<file path="config.mk">
export PLATFORM = ihp-sg13g2
export DESIGN_NAME = hsv_to_rgb
export DESIGN_NICKNAME = d
export VERILOG_FILES = /design/src/rtl/hsv_to_rgb.sv
export SDC_FILE = /design/constraint.sdc
export NUM_CORES = 1
export LEC_CHECK = 0
export BUFFER_PORTS_ARGS = -buffer_cell sg13g2_buf_2
export CAP_MARGIN = 20
export CORE_MARGIN = 20
export CORE_UTILIZATION = 55
export CTS_BUF_LIST = sg13g2_buf_8
export DETAILED_ROUTE_END_ITERATION = 10
export PLACE_DENSITY = 0.82
export SKIP_LAST_GASP = 1
export SYNTH_ARGS = -nofsm -noshare
export SYNTH_HDL_FRONTEND = slang
export SYNTH_SLANG_ARGS = --single-unit
</file>
<file path="constraint.sdc">
create_clock -name clk -period 6.6 [get_ports clk]
set_input_delay 0.66 -clock clk [delete_from_list [all_inputs] [get_ports clk]]
set_output_delay 0.66 -clock clk [all_outputs]
set_load 0.1 [all_outputs]
</file>
<file path="src/rtl/hsv_to_rgb.sv">
// hsv_to_rgb
//   Three-stage pipelined decoder from the packed hue pixel format
//   {hue[8:0], sat[6:0], val[7:0]} to RGB888 {R, G, B}. A row/col sideband
//   travels with each pixel so downstream timing stays aligned.
//
// Ports
//   clk        pixel clock
//   rst        synchronous, active-high reset
//   en         1 = decode, 0 = bypass (sampled with the beat)
//   in_valid   pixel_in/side_in qualify this cycle
//   pixel_in   {hue[8:0], sat[6:0], val[7:0]}
//   side_in    sideband, delayed untouched
//   out_valid  pixel_out/side_out qualify this cycle (3 clocks after in_valid)
//   pixel_out  {R[7:0], G[7:0], B[7:0]}, holds when out_valid=0
//   side_out   side_in of the emerging beat, holds when out_valid=0
module hsv_to_rgb #(
    parameter int SIDE_W = 26
) (
    input  logic              clk,
    input  logic              rst,
    input  logic              en,
    input  logic              in_valid,
    input  logic [23:0]       pixel_in,
    input  logic [SIDE_W-1:0] side_in,
    output logic              out_valid,
    output logic [23:0]       pixel_out,
    output logic [SIDE_W-1:0] side_out
);
    localparam int STAGES = 3;

    typedef struct packed {
        logic              en;
        logic [2:0]        sector;
        logic [5:0]        f;
        logic [7:0]        s;
        logic [7:0]        v;
        logic [23:0]       raw;
        logic [SIDE_W-1:0] side;
    } s1_t;

    typedef struct packed {
        logic              en;
        logic [2:0]        sector;
        logic [7:0]        v;
        logic [15:0]       a;
        logic [15:0]       b;
        logic [7:0]        p;
        logic [23:0]       raw;
        logic [SIDE_W-1:0] side;
    } s2_t;

    // valid bits shift every cycle regardless of data; a beat offered while
    // rst is high never enters the pipe
    logic [STAGES:1] vld_pipe;

    always_ff @(posedge clk) begin
        if (rst) vld_pipe <= '0;
        else     vld_pipe <= {vld_pipe[STAGES-1:1], in_valid};
    end

    assign out_valid = vld_pipe[STAGES];

    // ---------------- stage 1: hue wrap, sector split, sat scaling
    logic [8:0] hue, h, base;
    logic [2:0] sector;
    logic [5:0] f;
    logic [7:0] s_scaled;
    s1_t        s1;

    assign hue = pixel_in[23:15];
    // single subtraction: 360..511 folds onto 0..151
    assign h   = (hue < 9'd360) ? hue : hue - 9'd360;

    always_comb begin
        sector = 3'd0;
        base   = 9'd0;
        if      (h < 9'd60)  begin sector = 3'd0; base = 9'd0;   end
        else if (h < 9'd120) begin sector = 3'd1; base = 9'd60;  end
        else if (h < 9'd180) begin sector = 3'd2; base = 9'd120; end
        else if (h < 9'd240) begin sector = 3'd3; base = 9'd180; end
        else if (h < 9'd300) begin sector = 3'd4; base = 9'd240; end
        else                 begin sector = 3'd5; base = 9'd300; end
    end

    assign f        = 6'(h - base);
    // sat=127 is treated as full scale so S spans exactly 0..128
    assign s_scaled = (pixel_in[14:8] == 7'd127) ? 8'd128 : {1'b0, pixel_in[14:8]};

    always_ff @(posedge clk) begin
        if (in_valid) begin
            s1.en     <= en;
            s1.sector <= sector;
            s1.f      <= f;
            s1.s      <= s_scaled;
            s1.v      <= pixel_in[7:0];
            s1.raw    <= pixel_in;
            s1.side   <= side_in;
        end
    end

    // ---------------- stage 2: fractional hue to 0..250, S products
    logic [7:0]  ff;
    logic [15:0] a_nxt, b_nxt;
    s2_t         s2;

    assign ff    = 8'((10'(s1.f) * 10'd17) >> 2);
    assign a_nxt = 16'(s1.s) * {8'd0, ff};
    // peaks at exactly 32768 (S=128, ff=0), which still fits in 16 bits
    assign b_nxt = 16'(17'(s1.s) * (17'd256 - 17'(ff)));

    always_ff @(posedge clk) begin
        if (vld_pipe[1]) begin
            s2.en     <= s1.en;
            s2.sector <= s1.sector;
            s2.v      <= s1.v;
            s2.a      <= a_nxt;
            s2.b      <= b_nxt;
            s2.p      <= 8'd128 - s1.s;
            s2.raw    <= s1.raw;
            s2.side   <= s1.side;
        end
    end

    // ---------------- stage 3: p/q/t scaling by V and sector mux
    logic [7:0]  pp, qq, tt;
    logic [23:0] rgb;

    assign pp = 8'((16'(s2.v) * 16'(s2.p)) >> 7);
    assign qq = 8'((24'(s2.v) * (24'd32768 - 24'(s2.a))) >> 15);
    assign tt = 8'((24'(s2.v) * (24'd32768 - 24'(s2.b))) >> 15);

    always_comb begin
        rgb = 24'd0;
        case (s2.sector)
            3'd0:    rgb = {s2.v, tt,   pp  };
            3'd1:    rgb = {qq,   s2.v, pp  };
            3'd2:    rgb = {pp,   s2.v, tt  };
            3'd3:    rgb = {pp,   qq,   s2.v};
            3'd4:    rgb = {tt,   pp,   s2.v};
            3'd5:    rgb = {s2.v, pp,   qq  };
            default: rgb = 24'd0;
        endcase
    end

    always_ff @(posedge clk) begin
        if (rst) begin
            pixel_out <= 24'd0;
            side_out  <= '0;
        end else if (vld_pipe[2]) begin
            pixel_out <= s2.en ? rgb : s2.raw;
            side_out  <= s2.side;
        end
    end
endmodule

</file>
Word level (Yosys, flattened, before mapping). Index checks and enable logic that the tools add are counted.

Bits in registers: 231. Input port bits: 54. Output and inout bits: 51. Logic and storage cells: 61.

Add/sub/neg operators: 6. $mul: 6. Magnitude comparators: 6. Eq/ne operators: 6. Muxes and demuxes: 13. Reductions and logical operators: 3.

Operators with widths (number): 24-bit one-hot mux with 6 select lines (1); 9-bit by 17-bit multiplier with 23-bit output (2); 16-bit by 16-bit subtractor with 17-bit output (first input constant) (2); 24-bit two-way mux (1); 6-bit two-way mux (4); 9-bit by 8-bit less-than comparator with 1-bit output (second input constant) (2); 9-bit less-than comparator (second input constant) (2); 8-bit by 8-bit multiplier with 16-bit output (1); 9-bit by 10-bit multiplier with 16-bit output (1); 8-bit by 8-bit multiplier with 15-bit output (1); 6-bit by 5-bit multiplier with 10-bit output (second input constant) (1); 9-bit by 8-bit subtractor with 10-bit output (first input constant) (1); 9-bit by 6-bit less-than comparator with 1-bit output (second input constant) (1); 9-bit by 7-bit less-than comparator with 1-bit output (second input constant) (1); 9-bit two-way mux (1); 9-bit subtractor (second input constant) (1); 8-bit two-way mux (1); 8-bit subtractor (first input constant) (1); 7-bit == test (second input constant) (1); 3-bit by 2-bit == test with 1-bit output (second input constant) (2); 3-bit == test (second input constant) (2); 6-bit subtractor (1); 5-bit two-way mux (1); 2-bit two-way mux (2); 5 further kinds (6).

Logic depth before layout (Yosys ltp). Gate-level depths: netlist (run 1).

Word-level depth: 9. Depth in mapped cells: 30. Depth with buffers taken out: 22.

Worst setup path after synthesis (run 1). OpenSTA, ideal clock, no wires.

Kind: reg2reg. Start: register s2[60] (netlist name). End: register pixel_out[7]. Library setup time: 0.136 ns. Arrival: 3.492 ns. Required time: 6.464 ns. Path slack: 2.972 ns. Cell stages (with the launch flop): 27. Buffers on the path: 4. Period minus slack after synthesis: 3.628 ns. Cells stage by stage: dfrbpq_1 > buf_8 > or4_1 > buf_4 > nor3_2 > buf_4 > xnor2_1 > buf_2 > nand2_2 > o21ai_1 > xnor2_1 > xnor2_1 > xnor2_1 > a22oi_1 > or4_1 > and3_1 > or4_1 > nor2_1 > a21oi_2 > o21ai_1 > a221oi_1 > o21ai_1 > o21ai_1 > a221oi_1 > nand2b_1 > a221oi_1 > nor4_2.

Longest elaborated chain between the ends: 4.

RTL lines: start, declared (RTL line 104) `s2_t s2;`; 16-bit by 16-bit subtractor with 17-bit output (RTL line 130) `assign tt = 8'((24'(s2.v) * (24'd32768 - 24'(s2.b))) >> 15);`; 9-bit by 17-bit multiplier with 23-bit output (RTL line 130); 24-bit one-hot mux with 6 select lines (RTL line 134) `case (s2.sector)`; 24-bit two-way mux (RTL line 150) `pixel_out <= s2.en ? rgb : s2.raw;`; end signal, assigned (RTL line 150); end, declared (RTL line 26) `output logic [23:0] pixel_out,`.

No other way between the ends. A chain may end at the register's enable or synchronous reset.

Worst setup path after layout (run 1).
Start: register s2[77] (netlist name). End: register pixel_out[14].

Longest elaborated chain between the ends: 4.

RTL lines: 16-bit by 16-bit subtractor with 17-bit output (RTL line 129) `assign qq = 8'((24'(s2.v) * (24'd32768 - 24'(s2.a))) >> 15);`; 9-bit by 17-bit multiplier with 23-bit output (RTL line 129); 24-bit one-hot mux with 6 select lines (RTL line 134); 24-bit two-way mux (RTL line 150).

No other way between the ends.

==> results of run 1 <==
[final cells by class]
cell class | count | area, um^2
fill | 6126 | 44870
multi-input combinational | 4192 | 42610
sequential | 212 | 10390
timing repair buffer | 535 | 4072
tie | 212 | 1539
clock buffer | 33 | 778.4
inverter | 134 | 733.0
clock inverter | 6 | 43.55
[metrics by stage]
stage / utilization / setup WS (ps) / instances / power, mW / hold slack (ps)
floorplan: - / 2972 / 5377 / 10.16 / 262.3
global placement: 0.5650 / 1809 / 5285 / 11.77 / 275.8
detailed placement: 0.5650 / 1768 / 5285 / 12.01 / 278.1
CTS: 0.5728 / 1725 / 5324 / 12.75 / 299.9
global route: 0.5728 / 1109 / 5324 / 13.98 / 311.2
finish: 0.5728 / 1668 / 5324 / 12.92 / 299.9
[logic make-up after synthesis]
| group | count (synthesis) | synth area share |
|---|---|---|
| and+or+nand+nor | 2183 | 0.3164 |
| buffers and inverters | 761 | 0.09943 |
| muxes | 137 | 0.04224 |
| other | 1 | 0.0001233 |
| xor gates and xnor gates | 579 | 0.1428 |
| DFF | 212 | 0.1765 |
| AOI/OAI and AO/OA | 1293 | 0.2225 |
[Yosys cell counts (all sizes together) (135+ instances only)]
cell    count
nand2     658
buf       627
o21ai     523
nor2      452
xnor2     435
a21oi     371
dfrbpq    212
nand3     187
a22oi     163
nand2b    163
nor3      151
xor2      144
mux2      137
and2      135
[sequential cells by signal, indices dropped and copies added (netlist names)]
register,flops
s2,93
s1,66
side_out,26
pixel_out,24
vld_pipe,3
[path summary, 6_finish.rpt]
kind / depth (start not counted) / start / slack, ps / to
max reg2reg: 24 / s2[77] / 1670 / pixel_out[14]
min reg2reg: 2 / s2[0] / 300 / side_out[0]
min: 2 / s2[0] / 300 / side_out[0]
max: 24 / s2[77] / 1670 / pixel_out[14]
[worst register-to-register path, stage by stage, from the launching register on]
cell and delay [ps]:
sg13g2_dfrbpq_1 200, sg13g2_buf_1 130, sg13g2_or4_1 310, sg13g2_nor4_1 590, sg13g2_xnor2_1 220, sg13g2_buf_1 260
sg13g2_and2_1 150, sg13g2_a22oi_1 90, sg13g2_xnor2_1 170, sg13g2_xnor2_1 300, sg13g2_xnor2_1 220, sg13g2_xor2_1 170
sg13g2_o21ai_1 120, sg13g2_a22oi_1 80, sg13g2_nor3_1 240, sg13g2_a22oi_1 170, sg13g2_nand4_1 140, sg13g2_a21o_1 180
sg13g2_nand3_1 130, sg13g2_a21o_1 140, sg13g2_a221oi_1 160, sg13g2_xnor2_1 280, sg13g2_nor2b_1 90, sg13g2_nor4_1 160
sg13g2_nor4_1 70
[power groups by stage]
stage,Sequential [mW],Clock [mW],Combinational (mW)
final,2.16,0.705,10.1
after global routing,2.18,0.754,11.0
after CTS,2.16,0.705,9.88
after detailed placement,2.18,0,9.83
after global placement,2.17,0,9.60
after floorplan,2.12,0,8.04
[routing by layer]
| metal | up-vias | part of all wire |
|---|---|---|
| Metal4 | 95 | 0.096 |
| Metal3 | 2128 | 0.43 |
| Metal5 | - | 0.0049 |
| Metal1 | 17750 | - |
| Metal2 | 16210 | 0.47 |
==> metrics list, run 1 <==
- The run finished with clean final reports.
- Number of levels in the clock H-tree: 2
* CTS sink count: 212
- Area inside the core boundary: 0.1050 mm^2
- Of the post-synthesis cell area, the dominant cell type holds 0.1765.
- Number of max-fanout violations in the final report: 0
- Max incr delay on CP: 590 ps
- Timing would allow up to 0.2028 GHz.
- Setup violations remaining at the end of the flow were counted as 0.
- Worst path most repeated cell: sg13g2_xnor2_1
* Total internal power: 6.165 mW
* Series of cell instances along the critical path: buf_1 -> or4_1 -> nor4_1 -> xnor2_1 -> buf_1 -> and2_1 -> a22oi_1 -> xnor2_1 -> xnor2_1 -> xnor2_1 -> xor2_1 -> o21ai_1 -> a22oi_1 -> nor3_1 -> a22oi_1 -> nand4_1 -> a21o_1 -> nand3_1 -> a21o_1 -> a221oi_1 -> xnor2_1 -> nor2b_1 -> nor4_1 -> nor4_1
- First drt pass iteration count: 5
- The clock arrives with 24.71 ps of skew.
- Pleak: 3027 nW
- Placement-stage cell area: 0.05934 mm^2
- Across the VDD grid, the largest voltage drop is 13.38 mV.
* Antenna violations before repair: 0
- Clock-pin slew on the worst setup and hold paths: 30 ps
- Worst slew pin tran: 659.9 ps
- Min-Delay Path Class: reg2reg
- Cell type contributing the most total cell area after synthesis: sg13g2_dfrbpq_1
- STA classifies the critical path endpoint as a flop.
* Cell chosen for the clock root: sg13g2_buf_8
- The worst setup path is launched from a flop.
- After global routing, the most crowded layer is Metal2.
- Power density normalized to cell area: 214.8 mW/mm^2
- RSZ-0062 raised after global routing: no
* Synth Warn #: 1
- Entering global routing, the biggest net connects 9 pins.
- The number of global-route vias before repair was 33,370.
- The share of total power dissipated in combinational logic is 0.778.
* Most frequent cells in the layout: 654 x sg13g2_nand2_1, 523 x sg13g2_o21ai_1, 449 x sg13g2_nor2_1
- Clock network fraction of total power: 0.055
- Amount of wire on Metal3 after detailed routing: 59,480 um
- Proportion of total power due to net switching: 0.5226
- Headroom to the max-slew limit: 0.7368
* P&R area growth vs syn: 2.220%
- HPWL after detailed placement: 113,200 um
- Floorplan die width: 367.1 um
* Category of the critical setup timing path: reg2reg
- On the critical path the largest part of the delay comes from simple AND/OR/NAND/NOR gates.
- Number of CTS-inserted buffers: 33
- The library cell used most frequently in the layout, excluding fill and tap cells, is sg13g2_nand2_1.
- Dividing the final minimum period by the clock period gives 0.7472.
- Post-CTS Setup Bufs: 0
- In the detailed route, the total length drawn on Metal4 is 13,280 um.
* Global placer's final weighted congestion: 0.5581
- In this run the worst path has a maximum fanout of 8.
- Effective utilization at floorplan: 0.5604
- Together, buffers and inverters on the worst path number 2.
- For this run, design rule violations remaining after detail routing come to 0.
* Top_reg_cell synth: sg13g2_dfrbpq_1
- Residual antenna-violating net count after detailed routing: 0
- Total congestion overflow after global routing: 0
- Adding up every negative setup slack in the final design gives 0 ps.
- Of the total power, registers draw 0.167.
- Switching Power: 6.753 mW
- GRT Total Usage: 0.1282
- Summed over all layers, the routed wires come to 137,600 um.
* Net count of the finished layout: 5,374
* Metal2 Resource Use GR: 0.3104
* Final slew viol count: 0
- Ranked by total cell area, the synthesized netlist is headed by sg13g2_dfrbpq_1 18%, sg13g2_xnor2_1 11%, sg13g2_nand2_1 8.1%.
- Final Hold Viols: 0
- Summed instance area of the synthesized netlist: 0.05885 mm^2
* Share of cells above drive strength 1: 0.03137
- Required time worst endpoint: 6750 ps
* Max-cap violations: 0
- Detailed routing inserted a total of 36,180 vias.
- Tap cells: 0
- TritonCTS built the clock tree.
* Number of standard cells after synthesis: 5,166
- Counting I/O delays and the setup requirement, the final critical path takes 4932 ps.
* Metal2 routed wirelength after detailed routing: 64,200 um
* Bufs on Longest Clock Path: 3
- Worst-path cell with the longest stage delay: sg13g2_nor4_1
- The floorplan step defined a die boundary enclosing 0.1348 mm^2.
- 0 antenna diodes ended up in the layout.
* Global-route Metal3 utilization: 0.2032
* Arrival time of the worst setup path: 5090 ps
* Final design area excluding fillers: 0.06016 mm^2
- Number of instances resized during post-cts repair: 0
- Dividing the detail-routed via count by the number of cells gives 6.795.
* Post-Syn Area per Cell: 11.39 um^2
- Starting DRT DRC Count: 3,251
* Std-Cell Rows: 85
- Number of primary I/O pins: 105
- Number of synthesized register bits: 212
- In this run, post-CTS hold repair placed 0 buffers.
- Clock insertion delay at the later pin of the skew report: 290 ps
- Global-route Metal4 utilization: 0.01010
* Wirelength per Cell: 25.85 um
* Overall die height: 367.1 um
- Of the synthesized area, sequential elements account for 0.1765.
- Global-route wire length before repair: 214,400 um
- Number of buffers added on ports: 104
- The number of different library cells used by synthesis comes to 37.
No activity file was read; power rests on OpenSTA's default activity.
==> run 2: changes to the inputs <==
Settings changed: PLACE_DENSITY 0.82 to 0.84.
Clock period 6.6 ns to 4.2 ns, I/O delays scaled along.
==> metrics list, run 2 (synthesis gave the netlist of run 1 again) <==
- Entering global routing, the biggest net connects 9 pins.
* Busiest layer in global routing: Metal2
- For this design the static power due to leakage is 2858 nW.
- Number of primary I/O pins: 105
- Once layout is complete, the utilization of the core stands at 0.6078.
- Final std cells w/o fill: 5,707
* Global-route Metal4 utilization: 0.009567
- In this design, the stage delay of the slowest critical-path cell is 250 ps.
* Sort of element at the end of the critical path: flop
- Broken down by cell family, the worst path's largest delay share belongs to compound AO/OA/AOI/OAI gates.
* Total area of multi-input combinational cells: 0.04288 mm^2
- Largest clock skew in the final design: 14.92 ps
- Dividing the final minimum period by the clock period gives 0.9766.
* Total wirelength of the detailed-routed design: 146,800 um
- The final layout contains 5,760 nets.
* P&R area growth vs syn: 8.469%
- Most frequent cells in the layout: 665 x sg13g2_buf_1, 647 x sg13g2_nand2_1, 523 x sg13g2_o21ai_1
- STA classifies the critical path startpoint as a flop.
- CTS placed an instance of sg13g2_buf_8 at the clock tree root.
- The floorplan step set the die width to 367.1 um.
* Cell total after placement: 5,467
- For this run, the top clock speed supported by timing is 0.2438 GHz.
- In this run the deepest clock path goes through 3 buffers.
* Flip-flop count of the largest register, all copies and words added: 93
* Final Hold Viols: 0
- Wirelength per Cell: 25.72 um
* Min-Delay Path Class: reg2reg
- The H-tree generated during clock tree synthesis spans 2 levels.
* CTS sink count: 212
- The detail route stage leaves a number of antenna-violating nets equal to 0.
- Clock-pin slew was measured on the worst setup and hold paths at 40 ps.
- Effective utilization at floorplan: 0.5604
* Metal2 Resource Use GR: 0.3245
* Worst-case setup margin in the final layout: 98.29 ps
- In this run the tool buffered the top-level ports with 104 buffer cells.
* Number of max-fanout violations in the final report: 0
- The run finished with clean final reports.
- The floorplan has 85 rows.
- Headroom to the max-slew limit came out at 0.8117.
- Together, buffers and inverters on the worst path number 8.
- In the routed design, unresolved DRC markers number 0.
- Arrival time of the worst setup path: 4250 ps
* Vias in the first global route: 33,920
* Via density per instance: 6.710
* Largest driver fanout on the critical path: 6
- Share of cells above drive strength 1: 0.06746
- At the pin with the least slew margin, the transition time is 472.0 ps.
* Most frequent standard cell in the layout excluding fill and tap cells: sg13g2_buf_1
* Crit path time final: 4102 ps
* Global-route Metal3 utilization: 0.2065
- Area inside the core boundary: 0.1050 mm^2
- Dividing total power by cell area gives a power density of 345.8 mW/mm^2.
- The number of clock buffers added by TritonCTS is 32.
- Routed vias: 38,290
* Global placer's final weighted congestion: 0.5808
- Worst-path cell with the longest stage delay: sg13g2_a221oi_1
* Total die area: 0.1348 mm^2
- Setup repair after global routing could not meet its margin everywhere.
* Starting DRT DRC Count: 3,236
- Register with the most flip-flops: s2
- GRT Total Usage: 0.1325
- Global-route wire length before repair: 220,900 um
- Max-cap violations: 0
* Total of fill cells in the finished design: 5,917
- Overall die height: 367.1 um
- The max-slew violation total from the final report is 0.
* CTS tree: done
* Biggest regs: s2: 93 flops, s1: 66 flops, side_out: 26 flops
- The number of antenna diodes in the final layout is 0.
* HPWL after detailed placement: 116,600 um
* Peak supply drop: 11.25 mV
- The setup path with the least slack is of type reg2reg.
- Clock insertion delay at the later pin of the skew report: 290 ps
- Tap cells: 0
- The number of antenna violations at the first check in global routing is 0.
- Total congestion overflow after global routing: 0
- Final setup violation count: 0
- STA puts the critical path data required time at 4340 ps.
- Placement-stage worst setup slack: -55.53 ps
- Sequential standard cell area: 0.01041 mm^2
- Hold_ws: 289.7 ps
* First drt pass iteration count: 5
run 2: final cells by class:
type,count,area share
clock buffer,34,0.01256
clock inverter,1,0.00008527
inverter,134,0.01162
multi-input combinational,4192,0.6717
sequential,212,0.1630
tie,212,0.02410
timing repair buffer,922,0.1169
run 2: path summary, 6_finish.rpt:
check,cells past startpoint,slack (ps),startpoint,to
worst max-delay path,30,100,s2[61],pixel_out[23]
worst min-delay path,2,290,pixel_out[20],pixel_out[20]
worst max register to register,30,100,s2[61],pixel_out[23]
worst min register to register,2,290,pixel_out[20],pixel_out[20]
run 2: report_power, final:
group	internal, mW	switching, mW	total [mW]
combinational	7.04	10.5	17.5
sequential	3.15	0.271	3.42
clock	0.597	0.538	1.14
total	10.8	11.3	22.1
run 2: through the flow:
stage                     setup TNS (ps)  power [mW]  instance area (um^2)
after floorplan                        0       15.96                 60390
after global placement                 0       18.90                 60740
after detailed placement          -68.27       19.34                 60740
after CTS                        -0.2500       20.59                 61700
after global routing               -1692       23.71                 63840
final                                  0       22.07                 63840
run 2: metal layers:
| metal | up-vias | wire (um) |
|---|---|---|
| Metal5 | - | 1337 |
| Metal2 | 17030 | 67930 |
| Metal1 | 18530 | - |
| Metal4 | 136 | 16090 |
| Metal3 | 2592 | 61430 |
run 2: timing repair:
item                                    4_1_cts  5_1_grt
hold buffers                                  0        0
endpoints found under the setup margin        7       29
pin swaps                                    11      164
gates resized for setup                       6      160
setup buffers                                15      190
endpoints found under the hold margin         0        0
run 2: worst register-to-register path, delay by kind of cell (launching register included):
kind	cells	stage delay (ps)
compound gates	12	1470
xor+xnor	2	370
buf+inv	8	900
flops	1	200
simple gates	8	1040
==> run 3: changes to the inputs <==
Settings changed: BUFFER_PORTS_ARGS -buffer_cell sg13g2_buf_2 to not set, DONT_BUFFER_PORTS set to 1, PLACE_DENSITY 0.84 to 0.83.
==> metrics list, run 3 (synthesis gave the netlist of run 1 again) <==
- Data on the critical path is required at its endpoint by 4360 ps.
- Dividing the detail-routed via count by the number of cells gives 6.855.
- Signal routing reaches up to Metal5.
- Largest driver fanout on the critical path: 7
- Setup violations remaining at the end of the flow were counted as 0.
- HPWL after detailed placement: 114,200 um
- Max-cap violations: 0
- The share of total power dissipated in sequential elements is 0.163.
* Metal2 routed wirelength after detailed routing: 66,150 um
- After detailed routing, the number of remaining DRC violations is 0.
- Summed over all layers, the routed wires come to 144,700 um.
- After clock tree synthesis, the clock-pin slew on the worst setup and hold paths is 30 ps.
- The H-tree was split into 2 levels.
- Global placer's final weighted congestion: 0.5815
* Power density normalized to cell area: 349.6 mW/mm^2
* Proportion of total power due to net switching: 0.5137
- Number of buffers added on ports: 0
* Total internal power: 10.54 mW
* Peak supply drop: 15.12 mV
* Global-route wire length before repair: 218,600 um
* Worst-case setup margin in the final layout: 114.7 ps
* Total congestion overflow after global routing: 0
- After detailed routing, the Metal3 layer carries 61,610 um of wire.
- The number of hold violations in the final report was 0.
* Outcome: complete, no violations
* Pleak: 2959 nW
- The area growth from synthesis to layout is 5.352%.
- Antenna violations before repair: 0
- Pwr Total: 21.67 mW
* Hold_ws: 197.6 ps
- Upper clock frequency limit: 0.2448 GHz
- Category of the critical setup timing path: reg2reg
- Std-Cell Rows: 85
- CTS tree: done
- Clock insertion delay at the later pin of the skew report: 290 ps
- Share of cells above drive strength 1: 0.05025
- Max incr delay on CP: 320 ps
- 105 I/O pins were placed.
* Type of element launching the critical path: flop
* Number of CTS-inserted buffers: 32
- After detailed routing, the average wire length per cell comes to 26.34 um.
- Largest clock skew in the final design: 22.75 ps
- GRT Total Usage: 0.1312
* Net count of the finished layout: 5,544
- Overall die height: 367.1 um
- The clock drives 212 sinks.
* Placement-stage worst setup slack: 49.50 ps
- Bufs on Longest Clock Path: 3
- In this run the worst hold path is classified as in2reg.
* Register with the most flip-flops: s2
* Tap cells: 0
* Clock network fraction of total power: 0.051
* Cell chosen for the clock root: sg13g2_buf_8
- In this run the horizontal extent of the chip is 367.1 um.
- Setup repair after global routing could not meet its margin everywhere.
* Total of fill cells in the finished design: 5,940
* Most frequent standard cell in the layout excluding fill and tap cells: sg13g2_nand2_1
- Switching Power: 11.14 mW
- Headroom to the max-slew limit: 0.7904
- Starting DRT DRC Count: 3,205
- Measured in cells, the most critical reg-to-reg path has a length of 30.
- Cells on Worst Hold Path: 1
- Arrival time of the worst setup path: 4240 ps
- The register with the most flip-flops in the layout has 93 of them.
- First drt pass iteration count: 5
* Total die area: 0.1348 mm^2
* Routed vias: 37,650
- Maximum number of pins on one net before global-route repair: 66
* Wire length on Metal4: 15,590 um
- Count of antenna diodes in the layout: 0
* Area inside the core boundary: 0.1050 mm^2
- At the end of the flow the core is filled with cells to 0.5904.
- Vias in the first global route: 33,560
- The max-fanout violation count was 0.
* Part of the power in combinational logic: 0.785
* Crit path time final: 4085 ps
- The slowest stage of the critical path is the sg13g2_or4_1 cell.
- In the final layout, the registers with the most flip-flops are s2: 93 flops, s1: 66 flops, side_out: 26 flops.
- For the pin with the worst max-slew slack, the measured transition is 525.5 ps.
* Effective utilization at floorplan: 0.5604
- The max-slew violation total from the final report was 0.
- Of the available clock period, the critical path in the final layout requires 0.9727.
* Reg-to-reg setup timing slack: 110 ps
* Sort of element at the end of the critical path: flop
- Most frequent cells in the layout: 647 x sg13g2_nand2_1, 568 x sg13g2_buf_1, 523 x sg13g2_o21ai_1
* Residual antenna-violating net count after detailed routing: 0
run 3: power by group through the flow:
stage / combinational (mW) / clock [mW] / sequential (mW)
3_5_place_dp: 15.6 / 0 / 3.55
6_report: 17.0 / 1.11 / 3.54
5_1_grt: 18.5 / 1.18 / 3.57
4_1_cts: 15.7 / 1.10 / 3.52
2_1_floorplan: 12.6 / 0 / 3.33
3_3_place_gp: 15.2 / 0 / 3.53
run 3: per-stage QoR:
| step | std cells | cell area, um^2 | TNS, ps |
|---|---|---|---|
| after floorplan | 5377 | 60390 | 0 |
| final | 5492 | 62000 | 0 |
| after detailed placement | 5282 | 59290 | 0 |
| after global routing | 5492 | 62000 | -1070 |
| after CTS | 5318 | 60090 | 0 |
| after global placement | 5282 | 59290 | 0 |
run 3: worst paths after layout:
path	endpoint	from
min reg2reg	side_out[25]	s2[25]
min	side_out[25]	rst
max reg2reg	pixel_out[7]	s2[61]
max	pixel_out[7]	s2[61]
run 3: layer usage:
layer | GRT usage | vias up
Metal1 | - | 18110
Metal2 | 0.3177 | 17000
Metal3 | 0.2062 | 2426
Metal5 | 0.001631 | -
Metal4 | 0.01085 | 111
run 3: final cells by class:
| cell class | instances | area (um^2) | share of cell area |
|---|---|---|---|
| clock inverters | 3 | 18.14 | 0.0002926 |
| repair buffers | 706 | 5583 | 0.09004 |
| multi-input cells | 4192 | 42940 | 0.6925 |
| clock buffers | 33 | 778.4 | 0.01255 |
| tie cells | 212 | 1539 | 0.02481 |
| inverters | 134 | 742.1 | 0.01197 |
| flip-flops and latches | 212 | 10400 | 0.1678 |
run 3: worst max-delay path, delay by kind of cell, from the launching register on:
family | cells | cell delay [ps]
simple gates | 9 | 1090
compound gates | 11 | 1430
buf+inv | 8 | 890
xor+xnor | 2 | 360
flops | 1 | 210
run 3: what timing repair did:
action                     4_1_cts  5_1_grt
setup endpoints to repair        0       31
resized for setup                0      157
setup buffers                    0      176
hold buffers                     0        0
